### src/rtl/sync_fifo_fwft.sv
`default_nettype none
// ============================================================================
// Module   : sync_fifo_fwft
// Brief    : Single-clock FIFO with occupancy count, almost-full/empty flags,
//            sticky overflow/underflow; first-word-fall-through output when
//            SYNC_FIFO_FWFT_EN is defined.
// Revision : 1.0
// ============================================================================
module sync_fifo_fwft #(
    parameter int ADDRSIZE = 4,
    parameter int DATASIZE = 8
) (
    input  logic                clk,
    input  logic                rst_n,
    input  logic                winc,
    input  logic [DATASIZE-1:0] wdata,
    output logic                wfull,
    output logic                walmost_full,
    input  logic                rinc,
    output logic [DATASIZE-1:0] rdata,
    output logic                rempty,
    output logic                ralmost_empty,
    input  logic [ADDRSIZE:0]   af_th,
    input  logic [ADDRSIZE:0]   ae_th,
    output logic [ADDRSIZE:0]   count,
    output logic                overflow,
    output logic                underflow,
    input  logic                err_clr
);
    localparam int                c_DEPTH     = 1 << ADDRSIZE;
    localparam logic [ADDRSIZE:0] c_DEPTH_CNT = (ADDRSIZE+1)'(c_DEPTH);
    localparam logic [ADDRSIZE:0] c_ONE       = (ADDRSIZE+1)'(1);

    logic [DATASIZE-1:0] mem_q [c_DEPTH];
    logic [ADDRSIZE:0]   wptr_q, wptr_d;
    logic [ADDRSIZE:0]   rptr_q, rptr_d;
    logic [ADDRSIZE:0]   count_q, count_d;
    logic [DATASIZE-1:0] rdata_q, rdata_d;
    logic                overflow_q, overflow_d;
    logic                underflow_q, underflow_d;
    logic                w_wr_acc;
    logic                w_rd_acc;
    logic                w_arr_pop;

    assign wfull    = (count_q == c_DEPTH_CNT);
    assign w_wr_acc = winc && !wfull && rst_n;
    assign w_rd_acc = rinc && !rempty && rst_n;

`ifdef SYNC_FIFO_FWFT_EN
    logic valid_q, valid_d;

    // The output stage refills whenever it is empty or being consumed; the
    // pointers alone tell whether the array still holds a word.
    assign rempty    = !valid_q;
    assign w_arr_pop = (!valid_q || w_rd_acc) && (wptr_q != rptr_q) && rst_n;
    assign valid_d   = w_arr_pop ? 1'b1 : (w_rd_acc ? 1'b0 : valid_q);
`else
    assign rempty    = (count_q == '0);
    assign w_arr_pop = w_rd_acc;
`endif

    always_comb begin
        wptr_d      = wptr_q;
        rptr_d      = rptr_q;
        count_d     = count_q;
        rdata_d     = rdata_q;
        overflow_d  = (winc && wfull) || (overflow_q && !err_clr);
        underflow_d = (rinc && rempty) || (underflow_q && !err_clr);
        if (w_wr_acc) begin
            wptr_d = wptr_q + c_ONE;
        end
        if (w_arr_pop) begin
            rptr_d  = rptr_q + c_ONE;
            rdata_d = mem_q[rptr_q[ADDRSIZE-1:0]];
        end
        case ({w_wr_acc, w_rd_acc})
            2'b10:   count_d = count_q + c_ONE;
            2'b01:   count_d = count_q - c_ONE;
            default: count_d = count_q;
        endcase
    end

    always_ff @(posedge clk) begin
        if (w_wr_acc) begin
            mem_q[wptr_q[ADDRSIZE-1:0]] <= wdata;
        end
    end

    always_ff @(posedge clk or negedge rst_n) begin
        if (!rst_n) begin
            wptr_q      <= '0;
            rptr_q      <= '0;
            count_q     <= '0;
            rdata_q     <= '0;
            overflow_q  <= 1'b0;
            underflow_q <= 1'b0;
`ifdef SYNC_FIFO_FWFT_EN
            valid_q     <= 1'b0;
`endif
        end else begin
            wptr_q      <= wptr_d;
            rptr_q      <= rptr_d;
            count_q     <= count_d;
            rdata_q     <= rdata_d;
            overflow_q  <= overflow_d;
            underflow_q <= underflow_d;
`ifdef SYNC_FIFO_FWFT_EN
            valid_q     <= valid_d;
`endif
        end
    end

    assign count         = count_q;
    assign rdata         = rdata_q;
    assign overflow      = overflow_q;
    assign underflow     = underflow_q;
    assign walmost_full  = (count_q >= af_th);
    assign ralmost_empty = (count_q <= ae_th);

endmodule
`default_nettype wire

### config.mk
export PLATFORM = ihp-sg13g2
export DESIGN_NAME = sync_fifo_fwft
export DESIGN_NICKNAME = d
export VERILOG_FILES = /design/src/rtl/sync_fifo_fwft.sv
export SDC_FILE = /design/constraint.sdc
export NUM_CORES = 1
export LEC_CHECK = 0
export ABC_CLOCK_PERIOD_IN_PS = 1800
export BUFFER_PORTS_ARGS = -buffer_cell sg13g2_buf_1
export CORE_MARGIN = 20
export CORE_UTILIZATION = 45
export CTS_BUF_LIST = sg13g2_buf_8
export DETAILED_ROUTE_END_ITERATION = 10
export RECOVER_POWER = 100
export SLEW_MARGIN = 10
export SYNTH_ARGS = -nofsm -noshare
export SYNTH_HDL_FRONTEND = slang
export SYNTH_SLANG_ARGS = --single-unit
### constraint.sdc
create_clock -name clk -period 1.8 [get_ports clk]
set_input_delay 0.09 -clock clk [delete_from_list [all_inputs] [get_ports clk]]
set_output_delay 0.09 -clock clk [all_outputs]
set_load 0.02 [all_outputs]
* Word-level counts from Yosys, hierarchy flattened *
Memory sizes are Yosys's and may differ from the RTL's. A register that Yosys moved wholly into a read port is not among the register bits.
Index checks and enable logic that the tools add are counted.

word-level totals
  flip-flop bits (word level) = 17
  latch bits = 0
  memory bits (writable) = 128
  bits in read-only memories = 0
  output and inout port bits = 19
  word-level logic and storage cells = 34
  memories = 1

operators by class
  add/subtract/negate cells = 4
  $mul = 0
  div/mod/pow operators = 0
  magnitude comparators = 2
  equal/unequal tests = 3
  shift operators = 0
  multiplexer cells = 3
  bitwise operators = 0
  reduce and logical (&&, ||, !) cells = 16

memory list
  memory  words  width  rd ports  clocked after Yosys merged registers in  write ports  line  source
  mem_q   16     8      1         1                                        1            34    logic [DATASIZE-1:0] mem_q [c_DEPTH];

operators with widths
  kind                 count
  $add 5x1->5 const B  3
  $pmux 5 s2           1
  $logic_and 1x1->1    8
  $eq 5x5->1 const B   1
  $ge 5x5->1           1
  $le 5x5->1           1
  $logic_not 5->1      1
  $sub 5x1->5 const B  1
  $logic_not 1->1      4
  $eq 2x1->1 const B   1
  $eq 2x2->1 const B   1
  $logic_or 1x1->1     2
  $mux 1               2
  $reduce_bool 2->1    1

* Longest topological paths before layout *
Gate-level depths: netlist (run 1).

  depth after elaboration = 6
  mapped depth = 8

* Least setup slack after synthesis (run 1) *
No wires, ideal clock.

  path type = register to register
  start point = register count_q[2] (netlist: count[2])
  end point = memory mem_q[12][0]
  data arrival time = 1.153 ns
  data required time = 1.678 ns
  slack = 0.525 ns
  stages on the path, launching flop included = 9
  buffers on the path = 4
  period minus slack after synthesis = 1.275 ns
  cells stage by stage = dfrbpq_1 > buf_8 > or4_1 > buf_4 > o21ai_1 > buf_4 > or4_1 > buf_8 > mux2_1

on the way
  cells in the longest elaborated chain, start to end = 6

RTL lines
  element                         line  source
  from (decl)                     37    logic [ADDRSIZE:0] count_q, count_d;
  from (signal assigned)          103   count_q <= count_d;
  $eq 5x5->1                      45    assign wfull = (count_q == c_DEPTH_CNT);
  $logic_not 1->1                 46    assign w_wr_acc = winc && !wfull && rst_n;
  $logic_and 1x1->1 (2 in a row)  46
  $mux 1                          84    if (w_wr_acc) begin
  $mux 1 (implied by the code)    85    mem_q[wptr_q[ADDRSIZE-1:0]] <= wdata;
  to (decl)                       34

No other way between the ends.

* Final worst setup path (run 1) *
  start point = register count_q[0] (netlist: count[0])
  end point = memory mem_q[5][3]

The elaborated chain is that of the path after synthesis.

==> out/qor.yml, run 1 <==
cells_and_area:
  final_cell_area_mm2: 0.0157
  nets: 764
  syn2layout_area_growth_pct: 16.9
  fin_cells: 748
  drive_above_1_share_pct: 8.56
  insertedDiodeCount: 0
route:
  wl_metal2_um: 13200
  drt-initial-drc-count: 217
  wl_per_cell_um: 32.0
  vias_per_cell: 6.06
  top_layer_used: "Metal5"
  ant_nets: 0
  routed_wirelength_um: 23900
  metal4WireLength_um: 371
  route.metal3.wl_um: 10400
  vias: 4531
  drc: 0
  firstDrtPassIters: 4
placement:
  post-place-cells: 686
  dp_hpwl_um: 17300
  gp_congestion: 0.489
  post_dp_cell_area_mm2: 0.0144
  portBuffers: 41
  place_ws_ns: 0.0845
yosys:
  synth_cell_type_count: 30
  ys_top_cells_by_area: "dfrbpq_1 (55%), mux2_1 (22%), mux4_1 (9.1%), buf_4 (2.1%), buf_1 (1.5%)"
  post-synth-top-area-fraction_pct: 55.2
  ys_seq_elements: 151
  ys_seq_area_share_pct: 55.2
  netlist.top_cell.by_area: "dfrbpq_1"
  yosysWarnings: 1
  avgSynthCellArea_um2: 25.6
  syn_inst: 523
  netlist_area_mm2: 0.0134
hold_path:
  hold_path.class: "in2reg"
  hold_start: "rinc"
  hold_path_end: "underflow"
  hold_path_depth: 3
cts:
  clock-sinks: 151
  cts_root_buf: "buf_8"
  clock_latency_ns: 0.31
  clk_path_buf_depth: 3
  cts.clk_slew.worst_paths_ns: 0.02
  cts_setup_buffers: 0
  cts_buffers: 49
  htreeDepth: 5
  cts_tree: "built"
sta:
  setup_ws_ns: 0.138
  relSlewSlack_pct: 66.8
  rsz0062_at_grt: "false"
  fanout_violations: 1
  skew_ns: 0.00734
  fin_crit_sh_pct: 92.3
  slew_violations: 0
  period_minus_slack_ns: 1.66
  worstMarginPinSlew_ns: 0.834
  setup_violations: 0
  setup_tns_ns: 0
  max_freq_ghz: 0.602
  hold_viol: 0
power_and_ir_drop:
  power_density_mw_per_mm2: 863
  leakage_uw: 0.913
  total_power_uw: 13500
  ir_worst_vdd_uv: 7590
worst_setup_path:
  startpoint_type: "register"
  critPathArrivalTime_ns: 1.84
  r2r-end: "mem_q[5][3]"
  crit_fanout: 8
  r2r_cells: 5
  rrSetupSlack_ns: 0.14
  path_class: "reg2reg"
  critPathCaptureType: "register"
  r2r-start: "count[0]"
  startpoint: "count[0]"
  worstPathRequired_ns: 1.98
outcome:
  violations: "max-fanout violations"
  status: "finished, violations left"
die:
  dieWidth_um: 213
  initial_core_util_pct: 46.8
  dieHeight_um: 213
  die_area_mm2: 0.0452
  io_pins: 42
  taps: 0
  fp.coreArea_mm2: 0.0287
  rows: 44
grt:
  grt_first_pass_wirelength_um: 36800
  grt_usage_pct: 7.34
  antenna_found_initial: 0
  grt_pass1_vias: 4924
  grt_max_degree: 17
  grt_overflow: 0
run:
  cap_violations: 0
-- critical path, cell delays in order, from the launching register on --
cell      delay (ns)
dfrbpq_1        0.24
nor4_2          0.10
a21oi_2         0.09
buf_1           0.17
nand3_1         0.67
mux2_1          0.27
-- through the flow --
stage          utilization (%)  hold WS, ns
2_1_floorplan                -        0.187
3_3_place_gp              50.3        0.296
3_5_place_dp              50.3        0.304
4_1_cts                   54.7     0.000178
5_1_grt                   54.7       0.0186
6_report                  54.7       0.0220
-- metal layers --
| metal | global-route usage, % | vias up |
|---|---|---|
| Metal4 | 0.158 | 2 |
| Metal3 | 11.5 | 67 |
| Metal2 | 18.5 | 2106 |
| Metal5 | 0 | - |
| Metal1 | - | 2356 |
-- layout make-up --
| class | count | area, um^2 |
|---|---|---|
| Tie cell | 128 | 929 |
| Fill cell | 1476 | 13000 |
| Clock inverter | 9 | 49.0 |
| Multi-Input combinational cell | 305 | 5290 |
| Sequential cell | 151 | 7400 |
| Clock buffer | 49 | 1160 |
| Inverter | 9 | 49.0 |
| Timing Repair Buffer | 97 | 800 |
-- how the worst max path moves through the flow --
stage,end,slack [ns],cells after the start
CTS,mem_q[12][4],0.08,4
finish,mem_q[5][3],0.14,5
global placement,mem_q[12][7],0.13,4
detailed placement,mem_q[12][4],0.08,4
global route,mem_q[5][0],0.003,5
floorplan,mem_q[12][0],0.52,8
-- cells in the mapped netlist --
cell type / n
tiehi: 1
a21o_1: 3
and4_1: 1
buf_1: 27
buf_4: 19
nor2b_1: 9
mux4_1: 32
nor4_1: 1
nand2b_1: 7
nor3_1: 11
nor2_1: 8
a21oi_2: 1
xnor2_1: 8
a221oi_1: 2
and2_1: 4
a21oi_1: 4
nand2_1: 14
buf_8: 6
nand3_1: 10
buf_2: 5
nand4_1: 6
nor4_2: 2
or4_1: 2
dfrbpq_1: 151
mux2_1: 163
a22oi_1: 2
inv_1: 9
o21ai_1: 9
nand3b_1: 3
xor2_1: 3
-- layout by cell type, fill, tap and decap left out --
| cell | instances |
|---|---|
| mux2_1 | 163 |
| dfrbpq_1 | 151 |
| tiehi | 128 |
| buf_1 | 82 |
| buf_8 | 51 |
| mux4_1 | 32 |
| inv_1 | 18 |
| nand2_1 | 14 |
| nor3_1 | 11 |
| nand3_1 | 10 |
| nor2b_1 | 9 |
| o21ai_1 | 9 |
| nor2_1 | 8 |
| xnor2_1 | 8 |
| nand2b_1 | 7 |
| buf_2 | 7 |
| nand4_1 | 6 |
| and2_1 | 4 |
| a21oi_1 | 4 |
| dlygate4sd3_1 | 4 |
| a21o_1 | 3 |
| nand3b_1 | 3 |
| xor2_1 | 3 |
| a22oi_1 | 2 |
| a221oi_1 | 2 |
| nor4_2 | 2 |
| buf_4 | 2 |
| or4_1 | 1 |
| or4_2 | 1 |
| a21oi_2 | 1 |
| and4_1 | 1 |
| nor4_1 | 1 |
-- sequential cells by signal, indices dropped and copies added (netlist names) --
signal / count
wptr_q: 4
count: 5
rdata: 8
mem_q: 128
overflow: 1
rptr_q: 4
underflow: 1
-- logic make-up after synthesis --
group                     after synthesis  synth area share [%]
AOI/OAI and AO/OA                      21                  1.65
xor gates and xnor gates               11                  1.19
buffers and inverters                  66                  5.28
DFF                                   151                  55.2
muxes                                 195                  31.2
other                                   1                0.0541
and+or+nand+nor                        78                  5.47
-- power breakdown --
part | switching [uW] | internal (uW)
Combinational | 1270 | 2140
Clock | 1050 | 2000
Sequential | 601 | 6460
Total | 2920 | 10600
-- timing repair --
item / CTS / global route
endpoints found under the setup margin: 0 / 8
gates resized for setup: 0 / 1
hold buffers: 4 / 0
endpoints found under the hold margin: 4 / 0
(Power assumes the default switching activity.)
==> run 2, diff against run 1 <==
--- a/config.mk
+++ b/config.mk
@@ -8,7 +8,7 @@
 export ABC_CLOCK_PERIOD_IN_PS = 1800
 export BUFFER_PORTS_ARGS = -buffer_cell sg13g2_buf_1
 export CORE_MARGIN = 20
-export CORE_UTILIZATION = 45
+export CORE_UTILIZATION = 35
 export CTS_BUF_LIST = sg13g2_buf_8
 export DETAILED_ROUTE_END_ITERATION = 10
 export RECOVER_POWER = 100
==> run 2 against run 1 <==
  * The flow still finishes with violations (max-fanout violations)
  * Fmax increased by 0.35%
  * Cell count up 1.2%
  * Via count up 0.44%
  * Clock-buffer cell count is the same
  * Clock power about the same
  * Final area increased by 0.10%
  * Global-route usage down 1.4 points
  * Sequential share of layout area is essentially flat
  * Power is 0.39% lower
  * Combinational power is essentially flat
  * Die area grew 23%
  * Critical path type unchanged
==> out/qor.yml, run 2 (synthesized netlist as in run 1, its figures left out) <==
outcome:
  status: "finished, violations left"  # unchanged
  violations: "max-fanout violations"  # unchanged
sta:
  relSlewSlack_pct: 64.7  # was 66.8%
  timing.hold.ws_ns: 0.0165  # was 0.0220 ns
  period_minus_slack_ns: 1.66  # about the same
  fin_crit_sh_pct: 92.0  # was 92.3%
  fanout_violations: 1  # unchanged
  slew_violations: 0  # unchanged
  rsz0062_at_grt: "false"  # unchanged
  setup_tns_ns: 0  # unchanged
  hold_viol: 0  # unchanged
  worstMarginPinSlew_ns: 0.885  # was 0.834 ns
  setup_violations: 0  # unchanged
  max_freq_ghz: 0.604  # was 0.602 GHz
  skew_ns: 0.0109  # was 0.00734 ns
worst_setup_path:
  critPathArrivalTime_ns: 1.83  # was 1.84 ns
  r2r-start: "count[3]"  # was count[0]
  startpoint: "count[3]"  # was count[0]
  path_class: "reg2reg"  # unchanged
  rrSetupSlack_ns: 0.14  # about the same
  worstPathRequired_ns: 1.98  # about the same
  startpoint_type: "register"  # unchanged
  r2r_cells: 5  # unchanged
  crit_fanout: 8  # unchanged
  r2r-end: "mem_q[6][2]"  # was mem_q[5][3]
  critPathCaptureType: "register"  # unchanged
grt:
  grt_overflow: 0  # unchanged
  antenna_found_initial: 0  # unchanged
  grt_max_degree: 17  # unchanged
  grt_pass1_vias: 4952  # was 4924
  grt_usage_pct: 5.91  # was 7.34%
  grt_use_metal3_pct: 9.90  # was 11.5%
  busiest_layer: "Metal2"  # unchanged
  metal4_usage_pct: 0.0317  # was 0.158%
  grt_first_pass_wirelength_um: 36500  # was 36800 um
  gr-usage-metal2_pct: 14.1  # was 18.5%
cells_and_area:
  final_common_cell: "mux2_1"  # unchanged
  fin_cells: 757  # was 748
  largest_reg_flops: 128  # unchanged
  syn2layout_area_growth_pct: 17.1  # was 16.9%
  nets: 773  # was 764
  drive_above_1_share_pct: 8.45  # was 8.56%
  layout_common_cells: "mux2_1 (163), dfrbpq_1 (151), tiehi (128), buf_1 (90), buf_8 (49)"  # was mux2_1 (163), dfrbpq_1 (151), tiehi (128), buf_1 (82), buf_8 (51)
  insertedDiodeCount: 0  # unchanged
hold_path:
  hold_path_depth: 3  # unchanged
  hold_path.class: "in2reg"  # unchanged
  hold_start: "rinc"  # unchanged
  hold_path_end: "underflow"  # unchanged
route:
  drc: 0  # unchanged
  wl_per_cell_um: 31.7  # was 32.0 um
  firstDrtPassIters: 4  # unchanged
  vias: 4551  # was 4531
  route.metal3.wl_um: 11100  # was 10400 um
  vias_per_cell: 6.01  # was 6.06
  routed_wirelength_um: 24000  # was 23900 um
  drt-initial-drc-count: 211  # was 217
  wl_metal2_um: 12700  # was 13200 um
  metal4WireLength_um: 275  # was 371 um
  ant_nets: 0  # unchanged
placement:
  post-place-cells: 695  # was 686
  gp_congestion: 0.484  # was 0.489
  dp_hpwl_um: 17500  # was 17300 um
  portBuffers: 41  # unchanged
cts:
  cts_root_buf: "buf_8"  # unchanged
  cts.clk_slew.worst_paths_ns: 0.03  # was 0.02 ns
  clock-sinks: 151  # unchanged
  htreeDepth: 5  # unchanged
  clk_path_buf_depth: 3  # unchanged
  clock_latency_ns: 0.31  # about the same
  cts_tree: "built"  # unchanged
  cts_buffers: 49  # unchanged
die:
  rows: 51  # was 44
  initial_core_util_pct: 35.6  # was 46.8%
  dieWidth_um: 236  # was 213 um
  fp.coreArea_mm2: 0.0377  # was 0.0287 mm^2
  io_pins: 42  # unchanged
  dieHeight_um: 236  # was 213 um
  die_area_mm2: 0.0555  # was 0.0452 mm^2
  taps: 0  # unchanged
power_and_ir_drop:
  ir_worst_vdd_uv: 6290  # was 7590 uV
  leakage_uw: 1.46  # was 0.913 uW
  power_density_mw_per_mm2: 859  # was 863 mW/mm^2
run:
  cap_violations: 0  # unchanged
==> run 2: cell types whose count changed in the layout (fill, tap and decap cells not counted), sizes merged <==
| cell | change |
|---|---|
| buf | +9 |
==> run 2: cell type report <==
class	instances	area, um^2
clock buffers	49	1160
clock inverters	9	49.0
fillers	2238	22000
inverters	9	49.0
multi-input cells	305	5280
flip-flops and latches	151	7400
tie cells	128	929
repair buffers	106	827
==> run 2: worst max-delay path, stage by stage (launching register included) <==
cell and delay, ns:
dfrbpq_1 0.24, nor4_2 0.11, a21oi_2 0.10, buf_1 0.17
nand3_1 0.65, mux2_1 0.27
==> run 2: worst max-delay path by stage <==
stage          depth (start not counted)           end
6_report                               5   mem_q[6][2]
5_1_grt                                6  mem_q[12][7]
4_1_cts                                6  mem_q[12][0]
3_5_place_dp                           6  mem_q[12][0]
3_3_place_gp                           6   mem_q[6][0]
2_1_floorplan                          8  mem_q[12][0]
==> run 2: per-stage QoR <==
step,instance area [um^2],power (uW),utilization [%],setup WS (ns)
after floorplan,14300,9770,-,0.525
after global placement,14400,10400,38.4,0.136
after detailed placement,14400,10500,38.4,0.0268
after CTS,15700,13600,41.7,0.0189
after global routing,15700,14100,41.7,0.0155
final,15700,13500,41.7,0.144
==> run 2: repair_timing <==
item,CTS,global route
endpoints found under the hold margin,4,1
gates resized for setup,0,4
setup buffers,0,0
hold buffers,3,1
setup endpoints to repair,0,27
==> run 2: power breakdown <==
group          total (uW)  switching, uW  internal (uW)
combinational        3380           1280           2100
sequential           7050            587           6460
clock                3040           1040           2000
total               13500           2910          10600
==> run 2: per-layer routing <==
metal	part of all wire (%)	up-vias
Metal2	53	2122
Metal1	-	2378
Metal3	46	51
Metal5	0	-
Metal4	1.1	0
==> run 3, diff against run 2 <==
--- a/config.mk
+++ b/config.mk
@@ -7,10 +7,13 @@
 export LEC_CHECK = 0
 export ABC_CLOCK_PERIOD_IN_PS = 1800
 export BUFFER_PORTS_ARGS = -buffer_cell sg13g2_buf_1
+export CELL_PAD_IN_SITES_DETAIL_PLACEMENT = 0
+export CELL_PAD_IN_SITES_GLOBAL_PLACEMENT = 1
 export CORE_MARGIN = 20
 export CORE_UTILIZATION = 35
 export CTS_BUF_LIST = sg13g2_buf_8
 export DETAILED_ROUTE_END_ITERATION = 10
+export PLACE_DENSITY_LB_ADDON = 0.1
 export RECOVER_POWER = 100
 export SLEW_MARGIN = 10
 export SYNTH_ARGS = -nofsm -noshare
==> run 3 against run 2 <==
  * The flow still finishes with violations (max-fanout violations)
  * Critical endpoint is now mem_q[15][6]
  * Worst hold slack gained 0.019 ns
  * Sequential power is essentially flat
  * Register-to-register slack gained 0.06 ns
  * Largest power group unchanged
  * Combinational power is essentially flat
  * Largest cell class unchanged
==> out/qor.yml, run 3 (synthesized netlist as in run 1, its figures left out) <==
outcome:
  status: "finished, violations left"  # unchanged
  violations: "max-fanout violations"  # unchanged
worst_setup_path:
  critPathCaptureType: "register"  # unchanged
  startpoint_type: "register"  # unchanged
  rrSetupSlack_ns: 0.21  # was 0.14 ns
  r2r_cells: 6  # was 5
  crit_fanout: 7  # was 8
  worstPathRequired_ns: 1.98  # about the same
  path_class: "reg2reg"  # unchanged
  critPathArrivalTime_ns: 1.77  # was 1.83 ns
grt:
  antenna_found_initial: 0  # unchanged
  busiest_layer: "Metal2"  # unchanged
  grt_first_pass_wirelength_um: 36500  # about the same
  gr-usage-metal2_pct: 14.5  # was 14.1%
  grt_usage_pct: 5.96  # was 5.91%
  grt_use_metal3_pct: 9.87  # was 9.90%
  metal4_usage_pct: 0  # was 0.0317%
  grt_max_degree: 17  # unchanged
  grt_pass1_vias: 4908  # was 4952
  grt_overflow: 0  # unchanged
sta:
  setup_tns_ns: 0  # unchanged
  timing.hold.ws_ns: 0.0351  # was 0.0165 ns
  period_minus_slack_ns: 1.59  # was 1.66 ns
  skew_ns: 0.00428  # was 0.0109 ns
  rsz0062_at_grt: "false"  # unchanged
  fin_crit_sh_pct: 88.5  # was 92.0%
  hold_viol: 0  # unchanged
  max_freq_ghz: 0.628  # was 0.604 GHz
  worstMarginPinSlew_ns: 0.784  # was 0.885 ns
  setup_ws_ns: 0.208  # was 0.144 ns
  slew_violations: 0  # unchanged
  fanout_violations: 1  # unchanged
  setup_violations: 0  # unchanged
  relSlewSlack_pct: 68.7  # was 64.7%
die:
  io_pins: 42  # unchanged
  rows: 51  # unchanged
  initial_core_util_pct: 35.6  # unchanged
  dieHeight_um: 236  # unchanged
  taps: 0  # unchanged
  die_area_mm2: 0.0555  # unchanged
  fp.coreArea_mm2: 0.0377  # unchanged
  dieWidth_um: 236  # unchanged
cts:
  clk_path_buf_depth: 3  # unchanged
  hold_buffers: 5  # was 3
  clock-sinks: 151  # unchanged
  cts_resized: 0  # unchanged
  cts_buffers: 49  # unchanged
  htreeDepth: 5  # unchanged
  cts.clk_slew.worst_paths_ns: 0.03  # about the same
  cts_tree: "built"  # unchanged
  cts_setup_buffers: 0  # unchanged
  cts_root_buf: "buf_8"  # unchanged
  clock_latency_ns: 0.30  # was 0.31 ns
cells_and_area:
  nets: 775  # was 773
  drive_above_1_share_pct: 8.30  # was 8.45%
  syn2layout_area_growth_pct: 17.4  # was 17.1%
  layout_common_cells: "mux2_1 (163), dfrbpq_1 (151), tiehi (128), buf_1 (91), buf_8 (51)"  # was mux2_1 (163), dfrbpq_1 (151), tiehi (128), buf_1 (90), buf_8 (49)
  fin_cells: 759  # was 757
  final_cell_area_mm2: 0.0157  # about the same
  insertedDiodeCount: 0  # unchanged
  final_common_cell: "mux2_1"  # unchanged
  num-fill-cells: 2230  # was 2238
  largest_reg_flops: 128  # unchanged
power_and_ir_drop:
  ir_worst_vdd_uv: 7100  # was 6290 uV
  leakage_uw: 1.47  # was 1.46 uW
  power_density_mw_per_mm2: 859  # about the same
placement:
  dp_hpwl_um: 17400  # was 17500 um
  portBuffers: 41  # unchanged
  post-place-cells: 696  # was 695
  place_ws_ns: 0.154  # was 0.0268 ns
  gp_congestion: 0.459  # was 0.484
  post_dp_cell_area_mm2: 0.0145  # was 0.0144 mm^2
route:
  ant_nets: 0  # unchanged
  firstDrtPassIters: 4  # unchanged
  wl_per_cell_um: 31.7  # about the same
  drc: 0  # unchanged
  metal4WireLength_um: 73  # was 275 um
  vias_per_cell: 5.81  # was 6.01
  drt-initial-drc-count: 158  # was 211
  vias: 4408  # was 4551
  route.metal3.wl_um: 10800  # was 11100 um
  routed_wirelength_um: 24100  # was 24000 um
  wl_metal2_um: 13200  # was 12700 um
hold_path:
  hold_path_depth: 2  # was 3
  hold_path.class: "in2reg"  # unchanged
run:
  cap_violations: 0  # unchanged
-- run 3: changes by cell type in the layout (fill, tap and decap cells not counted), sizes merged --
cell and change:
buf +1, dlygate4sd3 +1
-- run 3: through the flow --
stage | total power, uW | util, %
after floorplan | 9770 | -
after global placement | 10500 | 38.4
after detailed placement | 10500 | 38.4
after CTS | 13600 | 41.8
after global routing | 14200 | 41.8
final | 13500 | 41.8
-- run 3: power breakdown --
part / switching (uW) / internal, uW / total, uW
clock: 1060 / 2000 / 3060
sequential: 578 / 6460 / 7040
combinational: 1270 / 2140 / 3410
total: 2910 / 10600 / 13500
-- run 3: metal layers --
metal   up-vias  share of wire (%)
Metal1     2373                  -
Metal2     2016                 55
Metal3       19                 45
Metal4        0               0.30
Metal5        -                  0
-- run 3: final timing paths --
kind | from | to
min in group asynchronous | rst_n | rdata[4]
max reg2reg | count[3] | mem_q[15][6]
max in group asynchronous | rst_n | count[0]
min reg2reg | wptr_q[2] | wptr_q[2]
max | count[3] | mem_q[15][6]
min | wdata[5] | mem_q[15][5]
-- run 3: critical path: stages (launching register included) --
cell and delay (ns):
dfrbpq_1 0.25, or4_1 0.22, o21ai_1 0.16, buf_1 0.15, nor3_1 0.23, buf_1 0.25, mux2_1 0.21
-- run 3: cell type report --
cell class | count | area [um^2] | share of cell area (%)
clock buffer | 49 | 1160 | 7.34
clock inverter | 9 | 49.0 | 0.311
inverter | 9 | 49.0 | 0.311
multi-input combinational | 305 | 5280 | 33.5
sequential | 151 | 7400 | 47.0
tie | 128 | 929 | 5.90
timing repair buffer | 108 | 880 | 5.59
